--- config.mk ---
export PLATFORM = asap7
export DESIGN_NAME = regfile_port_arbiter
export DESIGN_NICKNAME = d
export VERILOG_FILES = /design/src/rtl/regfile_port_arbiter.sv
export SDC_FILE = /design/constraint.sdc
export NUM_CORES = 1
export LEC_CHECK = 0
export ABC_CLOCK_PERIOD_IN_PS = 1240
export BUFFER_PORTS_ARGS = -buffer_cell BUFx2_ASAP7_75t_R
export CELL_PAD_IN_SITES_DETAIL_PLACEMENT = 1
export CELL_PAD_IN_SITES_GLOBAL_PLACEMENT = 1
export CORE_MARGIN = 3
export CORE_UTILIZATION = 38
export CORNER = TC
export DETAILED_ROUTE_END_ITERATION = 6
export HOLD_SLACK_MARGIN = 15.0
export PLACE_DENSITY_LB_ADDON = 0.1
export SLEW_MARGIN = 0
export SYNTH_ARGS = -nofsm -noshare
export SYNTH_HDL_FRONTEND = slang
export SYNTH_SLANG_ARGS = --single-unit
--- constraint.sdc ---
# times in ps, capacitances in fF
create_clock -name clk -period 1240 [get_ports clk]
set_input_delay 372 -clock clk [delete_from_list [all_inputs] [get_ports clk]]
set_output_delay 372 -clock clk [all_outputs]
set_load 5 [all_outputs]
--- src/rtl/regfile_port_arbiter.sv ---
// Arbitrates register-file read port 1 and the write port between the pipeline and a debug requester.
// Pipeline traffic wins; a starved debug access raises stall_req, waits for the drain, then is forced through.
module regfile_port_arbiter #(
    parameter int unsigned MAX_WAIT     = 8,
    parameter int unsigned DRAIN_CYCLES = 3
) (
    input  logic        clk,
    input  logic        rst,
    input  logic        wb_RegWrite,
    input  logic [4:0]  wb_rd,
    input  logic [31:0] wb_data,
    input  logic [4:0]  dec_rs1,
    input  logic        dec_rs1_used,
    input  logic        dbg_req,
    input  logic        dbg_we,
    input  logic [4:0]  dbg_addr,
    input  logic [31:0] dbg_wdata,
    output logic        dbg_ack,
    output logic [31:0] dbg_rdata,
    output logic        rf_write_en,
    output logic [4:0]  rf_write_id,
    output logic [31:0] rf_write_data,
    output logic [4:0]  rf_read1_id,
    input  logic [31:0] rf_read1_data,
    output logic        stall_req
);

    localparam int unsigned WW = (MAX_WAIT < 1) ? 1 : $clog2(MAX_WAIT + 1);
    localparam int unsigned DW = (DRAIN_CYCLES < 1) ? 1 : $clog2(DRAIN_CYCLES + 1);

    typedef enum logic [1:0] {
        ST_IDLE  = 2'd0,
        ST_WAIT  = 2'd1,
        ST_STALL = 2'd2,
        ST_ACK   = 2'd3
    } state_e;

    state_e        state_q, state_d;
    logic [WW-1:0] wait_cnt_q, wait_cnt_d;
    logic [DW-1:0] drain_cnt_q, drain_cnt_d;
    logic          stall_req_q, stall_req_d;
    logic          dbg_ack_q, dbg_ack_d;
    logic [31:0]   dbg_rdata_q, dbg_rdata_d;

    logic port_free;
    logic drain_done;
    logic grant;

    always_comb begin
        port_free  = dbg_we ? !wb_RegWrite : !dec_rs1_used;
        drain_done = (state_q == ST_STALL) && (drain_cnt_q == DW'(DRAIN_CYCLES));
        grant      = dbg_req && (state_q != ST_ACK) && (port_free || drain_done);
    end

    // Port muxes: debug owns a port only in its grant cycle.
    always_comb begin
        rf_write_en   = wb_RegWrite;
        rf_write_id   = wb_rd;
        rf_write_data = wb_data;
        rf_read1_id   = dec_rs1;
        if (grant && dbg_we) begin
            rf_write_en   = (dbg_addr != 5'd0);
            rf_write_id   = dbg_addr;
            rf_write_data = dbg_wdata;
        end
        if (grant && !dbg_we) begin
            rf_read1_id = dbg_addr;
        end
    end

    // Next state; a request dropped before its ack returns to IDLE silently.
    always_comb begin
        state_d     = state_q;
        wait_cnt_d  = wait_cnt_q;
        drain_cnt_d = drain_cnt_q;
        stall_req_d = 1'b0;
        dbg_ack_d   = grant;
        dbg_rdata_d = dbg_rdata_q;
        case (state_q)
            ST_IDLE: begin
                if (dbg_req) begin
                    if (grant) begin
                        state_d = ST_ACK;
                    end else begin
                        state_d    = ST_WAIT;
                        wait_cnt_d = WW'(1);
                    end
                end
            end
            ST_WAIT: begin
                if (!dbg_req) begin
                    state_d = ST_IDLE;
                end else if (grant) begin
                    state_d = ST_ACK;
                end else if (wait_cnt_q == WW'(MAX_WAIT)) begin
                    state_d     = ST_STALL;
                    drain_cnt_d = '0;
                    stall_req_d = 1'b1;
                end else begin
                    wait_cnt_d = wait_cnt_q + WW'(1);
                end
            end
            ST_STALL: begin
                if (!dbg_req) begin
                    state_d = ST_IDLE;
                end else if (grant) begin
                    state_d = ST_ACK;
                end else begin
                    stall_req_d = 1'b1;
                    if (!drain_done) begin
                        drain_cnt_d = drain_cnt_q + DW'(1);
                    end
                end
            end
            default: begin
                state_d = ST_IDLE;
            end
        endcase
        if (state_d == ST_IDLE || state_d == ST_ACK) begin
            wait_cnt_d  = '0;
            drain_cnt_d = '0;
        end
        // Zero register reads as zero, then same-cycle writeback bypass, then the array.
        if (grant && !dbg_we) begin
            if (dbg_addr == 5'd0) begin
                dbg_rdata_d = 32'd0;
            end else if (wb_RegWrite && (wb_rd == dbg_addr)) begin
                dbg_rdata_d = wb_data;
            end else begin
                dbg_rdata_d = rf_read1_data;
            end
        end
    end

    always_ff @(posedge clk) begin
        if (rst) begin
            state_q     <= ST_IDLE;
            wait_cnt_q  <= '0;
            drain_cnt_q <= '0;
            stall_req_q <= 1'b0;
            dbg_ack_q   <= 1'b0;
            dbg_rdata_q <= 32'd0;
        end else begin
            state_q     <= state_d;
            wait_cnt_q  <= wait_cnt_d;
            drain_cnt_q <= drain_cnt_d;
            stall_req_q <= stall_req_d;
            dbg_ack_q   <= dbg_ack_d;
            dbg_rdata_q <= dbg_rdata_d;
        end
    end

    assign dbg_ack   = dbg_ack_q;
    assign dbg_rdata = dbg_rdata_q;
    assign stall_req = stall_req_q;

endmodule

==> results of run 1 <==
[layer usage]
layer	up-vias	wire length, um
M7	-	0
M6	0	0
M5	0	238
M4	143	285
M3	299	750
M2	2399	598
M1	1845	-
[worst max-delay path, cell delays in order]
cell and delay (ps):
BUFx2_ASAP7_75t_R 23, OAI21x1_ASAP7_75t_R 24, AOI211x1_ASAP7_75t_R 96, BUFx3_ASAP7_75t_R 61
AND2x2_ASAP7_75t_R 31, AO21x1_ASAP7_75t_R 16, BUFx2_ASAP7_75t_R 28
[area by class of cell]
| class | count | area [sq um] | share of cell area (%) |
|---|---|---|---|
| clock buffer | 6 | 0.6269 | 0.9683 |
| clock inverter | 1 | 0.07290 | 0.1126 |
| inverter | 82 | 3.674 | 5.674 |
| multi-input combinational | 288 | 31.41 | 48.50 |
| sequential | 42 | 12.25 | 18.91 |
| tap | 82 | 2.391 | 3.693 |
| timing repair buffer | 196 | 14.33 | 22.13 |
[cell usage after synthesis, drive strengths merged]
master	count
NOR3	1
AO21	77
AND4	2
OR2	1
NOR2	6
AOI211	1
AOI21	2
OAI22	2
AO222	3
AND2	42
NAND3	3
OA211	2
AOI221	30
AO22	2
AO31	1
OA21	36
OR3	4
AOI22	1
NAND2	42
INV	82
AND5	1
OR5	4
BUF	34
OAI21	4
AND3	16
XNOR2	2
OR4	3
DFFHQN	42
[metrics by stage]
step,setup WS [ps],utilization (%),hold slack (ps)
after floorplan,295.8,-,70.04
after global placement,215.2,50.30,72.68
after detailed placement,203.0,50.30,72.84
after CTS,203.3,50.85,73.56
after global routing,188.4,50.85,75.83
final,200.9,50.85,73.10
[power by group through the flow]
stage	sequential (uW)	clock, uW	combinational, uW
finish	42.0	22.7	39.4
global route	42.1	24.5	41.2
CTS	42.0	23.3	39.9
detailed placement	43.8	0	39.7
global placement	43.7	0	39.4
floorplan	43.4	0	27.1
[path summary, 6_finish.rpt]
check	startpoint	end	slack, ps	cells after the start
max reg2reg	state_q[1]	dbg_rdata[31]	812	5
max	dbg_req	rf_write_id[2]	201	7
min reg2reg	wait_cnt_q[1]	wait_cnt_q[1]	73	2
min	wait_cnt_q[1]	wait_cnt_q[1]	73	2
[sequential cells by signal (all words and copies together) (netlist names)]
| signal | flops |
|---|---|
| dbg_rdata | 32 |
| wait_cnt_q | 4 |
| drain_cnt_q | 2 |
| state_q | 2 |
| dbg_ack | 1 |
| stall_req | 1 |
[cells by family (layout without fill, tap and decap cells)]
family | count (synthesis) | count (layout) | share of synthesized area, %
XOR/XNOR | 2 | 2 | 0.6331
AO/OA/AOI/OAI | 161 | 161 | 38.30
buffers and inverters | 116 | 285 | 13.84
flip-flops | 42 | 42 | 24.17
AND/OR/NAND/NOR | 125 | 125 | 23.05
==> run summary, run 1 <==
==================================================================================
Status                                                                   completed
MaxCap Viol Count                                                                0
Non-filler instance count after layout                                         697
Worst-case vdd ir drop                                                    489.6 uV
Most frequent cells in the layout                                     BUFx2_ASAP7_75t_R, INVx1_ASAP7_75t_R, AO21x1_ASAP7_75t_R
Worst slew margin                                                           36.61%
Number of diodes                                                                 0
Post-DP Area                                                           64.05 sq um
CTS max path bufs                                                                2
Count of instances resized after the clock tree is built                         0
Critical path launch point type                                          input pin
Sequential share of power                                                    40.4%
Post-route cell area                                                   64.75 sq um
Internal power contribution                                               67.46 uW
Estimated wirelength of the detail-placed design                           1534 um
M2 track demand over resource                                               12.44%
Number of nets in the final layout                                             732
Count of pins over their slew limit                                              0
CTS Hold Buffers Added                                                           0
Synthesized area per cell                                             0.1136 sq um
# rows                                                                          41
Share of final-layout standard cells stronger than drive strength 1         51.38%
Die footprint                                                          307.9 sq um
Cell total after placement                                                     690
Fraction of power consumed by combinational cells                            37.8%
Syn nets                                                                       563
Dominant cells by area after synthesis                                DFFHQNx1_ASAP7_75t_R, AOI221x1_ASAP7_75t_R, AO21x1_ASAP7_75t_R
Leftover overflow at the end of global routing                                   0
Mapped Area                                                            50.67 sq um
Wire length of the first global-routing pass                               2657 um
Actual transition at the worst max-transition pin                         202.8 ps
DRC viols                                                                        0
Postcts setup bufs                                                               0
Distinct cell type count of the synthesized netlist                             38
Yosys warning count                                                              1
Clock Skew                                                                3.549 ps
Clock Latency Late Sink                                                      57 ps
Clock tree from TritonCTS                                                    built
Vias in the first global route                                                4611
Area fraction of the dominant cell type after synthesis                     24.17%
Timing-limited maximum frequency                                        0.9624 GHz
Gr busiest metal                                                                M2
Remaining antenna violation count                                                0
I/O Buffers                                                                    193
Routability Congestion                                                      0.5269
HP Class                                                                   reg2reg
Switching power                                                           36.61 uW
Clock tree root buffer cell                                           BUFx4_ASAP7_75t_R
Arr. time, crit path                                                        667 ps
Initial Util                                                                39.79%
M3 layer usage reported by global route                                     12.36%
Wire length reported by the detailed router                                1873 um
Largest fanout on the critical path                                             21
Most common cell after layout, fill and taps aside                    BUFx2_ASAP7_75t_R
Category of the worst setup path capture point                          output pin
Switching share of power                                                    35.16%
Final-report hold violation count                                                0
Grt M4 use                                                                  4.916%
Aggregate negative setup slack                                                0 ps
Pre-antenna DRT Iters                                                            3
Die Span Y                                                                17.55 um
TritonCTS sink count                                                            42
Number of endpoints failing setup at the final stage                             0
Detailed-route vias per instance                                             6.723
Depth of the CTS H-tree                                                          2
FILL cells                                                                    1044
Unrepaired setup endpoints after global routing                                 no
DIE WIDTH                                                                 17.55 um
Clock-pin slew on the worst setup and hold paths                             25 ps
Fin crit period                                                            1039 ps
Wirelength per Cell                                                       2.687 um
Most area-hungry cell type in the Yosys netlist                       DFFHQNx1_ASAP7_75t_R
Worst endpoint required time                                                868 ps
Post-layout total power                                                   104.1 uW
Leakage power figure                                                    0.05669 uW
Pin count of the biggest net entering global routing                            57
Top Ports                                                                      194
Worst setup path category                                                   in2out
Crit share post-route                                                       83.80%
Cell count after synthesis                                                     446
GRT Overall Usage                                                           6.964%
Share of the yosys chip area belonging to registers                         24.17%
Via total after detailed routing                                              4686
Pwr Density                                                           1608 nW/um^2
Count of state elements after synthesis                                         42
Clock buffers created by TritonCTS                                               5
Drt initial violations                                                          65
Core Box Area                                                          127.3 sq um
Synthesis-to-finish area growth                                             27.80%
Clock group share of total power                                             21.8%
==================================================================================
(Power assumes the default switching activity.)
==> run 2, diff against run 1 <==
Settings changed: ABC_CLOCK_PERIOD_IN_PS 1240 to 960, CORE_UTILIZATION 38 to 35.
Clock period 1240 ps to 960 ps, I/O delays scaled along.
==> run 2 against run 1 <==
Net effect:
- wire length is 1.7% higher
- hold slack worse by 0.24 ps
- sequential power up 29%
- count of clock-buffer cells in the layout rose by 1
- clock skew down 0.19 ps
- utilization down 4.0 points
- non-clock buffer count is 2 higher
- critical path type unchanged
==> run summary, run 2 (synthesis gave the netlist of run 1 again) <==
==================================================================================
Status                                                                   completed
Largest register FFs                                                            32
Wirelength per Cell                                                       2.706 um
Post-route cell area                                                   65.23 sq um
Top Ports                                                                      194
Crit share post-route                                                       86.51%
FILL cells                                                                    1068
Drt initial violations                                                         102
Die Span Y                                                                18.03 um
Clock Skew                                                                3.357 ps
# rows                                                                          43
CTS max path bufs                                                                2
Wire length reported by the detailed router                                1905 um
Leftover overflow at the end of global routing                                   0
Fin crit period                                                           830.5 ps
Number of endpoints failing setup at the final stage                             0
TritonCTS sink count                                                            42
Share of final-layout standard cells stronger than drive strength 1         51.62%
Count of cells along the worst register-to-register path                         5
Final-report hold violation count                                                0
Worst slew margin                                                           31.42%
Non-filler instance count after layout                                         704
GRT Overall Usage                                                           6.812%
Clock Latency Late Sink                                                      58 ps
HP Class                                                                   reg2reg
Post-layout total power                                                   139.4 uW
Clock-pin slew on the worst setup and hold paths                             26 ps
Postcts setup bufs                                                               0
Pwr Density                                                           2137 nW/um^2
Post-DP Area                                                           64.34 sq um
DIE WIDTH                                                                 18.03 um
Count of pins over their slew limit                                              0
Most common cell after layout, fill and taps aside                    BUFx2_ASAP7_75t_R
Count of instances resized after the clock tree is built                         0
Final core area utilization                                                 46.87%
Arr. time, crit path                                                        542 ps
Vias in the first global route                                                4732
Actual transition at the worst max-transition pin                         219.5 ps
MaxCap Viol Count                                                                0
Remaining antenna violation count                                                0
Clock tree from TritonCTS                                                    built
Die footprint                                                          325.1 sq um
Aggregate negative setup slack                                                0 ps
Cell total after placement                                                     696
Most frequent cells in the layout                                     BUFx2_ASAP7_75t_R, INVx1_ASAP7_75t_R, AO21x1_ASAP7_75t_R
Unrepaired setup endpoints after global routing                                 no
Clock tree root buffer cell                                           BUFx4_ASAP7_75t_R
Worst setup path category                                                   in2out
Category of the worst setup path capture point                          output pin
DRC viols                                                                        0
Detailed-route vias per instance                                             6.639
Depth of the CTS H-tree                                                          2
Estimated wirelength of the detail-placed design                           1560 um
Synthesis-to-finish area growth                                             28.75%
CTS Hold Buffers Added                                                           0
Largest fanout on the critical path                                             38
Number of diodes                                                                 0
Core Box Area                                                          139.2 sq um
Critical path launch point type                                          input pin
Initial Util                                                                36.40%
Pre-antenna DRT Iters                                                            4
Worst endpoint required time                                                672 ps
I/O Buffers                                                                    193
Pin count of the biggest net entering global routing                            63
Leakage power figure                                                    0.05724 uW
Timing-limited maximum frequency                                         1.204 GHz
Number of nets in the final layout                                             734
Clock buffers created by TritonCTS                                               5
Wire length of the first global-routing pass                               2742 um
Via total after detailed routing                                              4674
WHS Path Cells                                                                   2
Routability Congestion                                                      0.5374
Worst-case vdd ir drop                                                    638.9 uV
==================================================================================
-- run 2: worst max-delay path: stages --
cell,delay (ps)
BUFx2_ASAP7_75t_R,22
AND2x2_ASAP7_75t_R,24
AO21x1_ASAP7_75t_R,47
AO21x2_ASAP7_75t_R,43
OR2x6_ASAP7_75t_R,44
AO21x2_ASAP7_75t_R,35
BUFx2_ASAP7_75t_R,28
-- run 2: per-stage QoR --
step	worst slack, ps	hold WS, ps
CTS	132.9	73.37
finish	129.5	72.86
floorplan	183.8	70.04
global route	119.9	77.40
detailed placement	132.7	72.79
global placement	137.9	72.85
-- run 2: metal layers --
layer  vias to the layer above  wire length (um)  share of wire, %  track usage (%)
M1                        1850                 -                 -                -
M2                        2396               588                31            11.68
M3                         266               796                42            12.37
M4                         158               263                14            4.519
M5                           4               256                13            5.325
M6                           0                 0                 0                0
M7                           -                 0                 0                0
-- run 2: layout make-up --
cell class | count | area, sq um | area share (%)
clock buffer | 7 | 0.7873 | 1.207
tap | 86 | 2.508 | 3.844
clock inverter | 1 | 0.1021 | 0.1565
sequential | 42 | 12.25 | 18.78
inverter | 82 | 3.674 | 5.633
multi-input combinational | 288 | 31.41 | 48.14
timing repair buffer | 198 | 14.51 | 22.24
-- run 2: worst paths after layout --
check / slack [ps] / end / from
setup / recovery: 130 / rf_write_data[13] / wb_RegWrite
hold / removal: 73 / wait_cnt_q[1] / wait_cnt_q[1]
setup reg to reg: 585 / dbg_rdata[14] / state_q[1]
hold reg to reg: 73 / wait_cnt_q[1] / wait_cnt_q[1]
-- run 2: power breakdown --
group | switching (uW) | internal [uW] | leakage [uW]
combinational | 28.6 | 22.3 | 0.0469
clock | 18.8 | 15.5 | 0.00110
sequential | 1.09 | 53.2 | 0.00926
total | 48.4 | 90.9 | 0.0572
==> run 3, diff against run 2 <==
Settings changed: ABC_CLOCK_PERIOD_IN_PS 960 to 940.
Clock period 960 ps to 940 ps, I/O delays scaled along.
==> run 3 against run 2 <==
Net effect:
- register-to-register slack lost 7 ps
- global-route usage shrank 0.082 points
- sequential share of layout area is essentially flat
- sequential cell count is the same
- total power grew 1.9%
- clock skew grew 0.078 ps
- utilization shrank 0.063 points
- count of clock-buffer cells in the layout is the same
- sequential power grew 2%
- critical path type unchanged
- largest power group unchanged
==> run summary, run 3 (synthesis gave the netlist of run 1 again) <==
==================================================================================
M4 WL                                                                       262 um
Final-report hold violation count                                                0
Worst slew margin                                                           28.63%
Fin crit period                                                           816.3 ps
Count of instances resized after the clock tree is built                         0
Cell total after placement                                                     695
Initial Util                                                                36.40%
Estimated wirelength of the detail-placed design                           1562 um
Clock-pin slew on the worst setup and hold paths                             26 ps
Crit share post-route                                                       86.84%
Category of the worst setup path capture point                          output pin
CTS Hold Buffers Added                                                           0
Largest fanout on the critical path                                             30
Critical path launch point type                                          input pin
Top Ports                                                                      194
DRC viols                                                                        0
Synthesis-to-finish area growth                                             28.57%
Most frequent cells in the layout                                     BUFx2_ASAP7_75t_R, INVx1_ASAP7_75t_R, AO21x1_ASAP7_75t_R
Remaining antenna violation count                                                0
Number of nets in the final layout                                             733
Core Box Area                                                          139.2 sq um
Pre-antenna DRT Iters                                                            4
Detailed-route vias per instance                                             6.683
Final core area utilization                                                 46.80%
Clock tree from TritonCTS                                                    built
Worst min-delay path startpoint                                       wait_cnt_q[1]
Clock group share of total power                                             24.5%
Timing-limited maximum frequency                                         1.225 GHz
Die Span Y                                                                18.03 um
# rows                                                                          43
Pwr Density                                                           2180 nW/um^2
Clock buffers created by TritonCTS                                               5
Via total after detailed routing                                              4698
Leakage power figure                                                    0.05708 uW
HP Class                                                                   reg2reg
Setup crit start                                                           dbg_req
Clock tree root buffer cell                                           BUFx4_ASAP7_75t_R
Sequential share of power                                                    39.0%
Die footprint                                                          325.1 sq um
Internal power contribution                                               92.80 uW
Drt initial violations                                                          40
I/O Buffers                                                                    193
Aggregate negative setup slack                                                0 ps
Count of pins over their slew limit                                              0
Reg2Reg Launch Point                                                    state_q[1]
M2 wire length                                                              582 um
Routability Congestion                                                      0.5402
DIE WIDTH                                                                 18.03 um
CTS max path bufs                                                                2
TritonCTS sink count                                                            42
GRT Overall Usage                                                           6.730%
Number of endpoints failing setup at the final stage                             0
Number of diodes                                                                 0
Worst endpoint required time                                                658 ps
Worst setup path category                                                   in2out
Leftover overflow at the end of global routing                                   0
Largest register FFs                                                            32
MaxCap Viol Count                                                                0
Actual transition at the worst max-transition pin                         228.4 ps
Wirelength per Cell                                                       2.673 um
Share of final-layout standard cells stronger than drive strength 1         51.54%
Postcts setup bufs                                                               0
Clock Latency Late Sink                                                      58 ps
Pin count of the biggest net entering global routing                            63
Vias in the first global route                                                4750
Fraction of power consumed by combinational cells                            36.5%
Worst-case vdd ir drop                                                    690.9 uV
Unrepaired setup endpoints after global routing                                 no
Non-filler instance count after layout                                         703
Wire length of the first global-routing pass                               2721 um
Status                                                                   completed
M3 wirelength from detailed routing                                         740 um
Clock Skew                                                                3.435 ps
Most common cell after layout, fill and taps aside                    BUFx2_ASAP7_75t_R
Arr. time, crit path                                                        534 ps
Depth of the CTS H-tree                                                          2
Wire length reported by the detailed router                                1879 um
Switching power                                                           49.17 uW
Switching share of power                                                    34.62%
==================================================================================
==> run 3: cell types whose count changed in the layout (fill, tap and decap cells not counted), sizes merged <==
cell / previous run / this run
BUF: 205 / 204
==> run 3: layer usage <==
metal  GRT usage (%)  vias up
M7                 0        -
M6                 0        0
M5             5.879        6
M4             4.519      150
M3             11.75      296
M2             11.51     2398
M1                 -     1848
==> run 3: through the flow <==
stage          instance area, sq um  hold slack, ps  power [uW]  setup WS [ps]
2_1_floorplan                 50.67           70.04       92.86          175.8
3_5_place_dp                  64.25           73.24       110.3          125.4
5_1_grt                       65.14           76.47       147.0          112.6
3_3_place_gp                  64.25           72.53       109.9          128.6
6_report                      65.14           73.68       142.0          123.7
4_1_cts                       65.14           74.05       143.4          125.4
==> run 3: layout make-up <==
class / instances / area, sq um
well taps: 86 / 2.508
inverters: 82 / 3.674
flip-flops and latches: 42 / 12.25
clock buffers: 7 / 0.7873
fillers: 1066 / 74.04
repair buffers: 197 / 14.42
multi-input cells: 288 / 31.41
clock inverters: 1 / 0.1021
==> run 3: path summary, 6_finish.rpt <==
path | slack, ps | cells past startpoint | endpoint
worst min register to register | 74 | 2 | wait_cnt_q[1]
worst min-delay path | 74 | 2 | wait_cnt_q[1]
worst max register to register | 579 | 4 | dbg_rdata[17]
worst max-delay path | 124 | 7 | rf_write_data[10]
==> run 3: power groups by stage <==
stage               registers (uW)  logic [uW]  clock network (uW)
CTS                           55.4        52.7                35.3
detailed placement            57.7        52.5                   0
global placement              57.7        52.3                   0
floorplan                     57.2        35.7                   0
global route                  55.5        54.5                37.0
finish                        55.4        51.8                34.8
==> run 3: worst max-delay path: stages <==
cell                  delay [ps]
BUFx2_ASAP7_75t_R             23
OAI21x1_ASAP7_75t_R           24
AOI211x1_ASAP7_75t_R          53
BUFx3_ASAP7_75t_R             55
AND2x2_ASAP7_75t_R            35
AO21x1_ASAP7_75t_R            15
BUFx2_ASAP7_75t_R             27
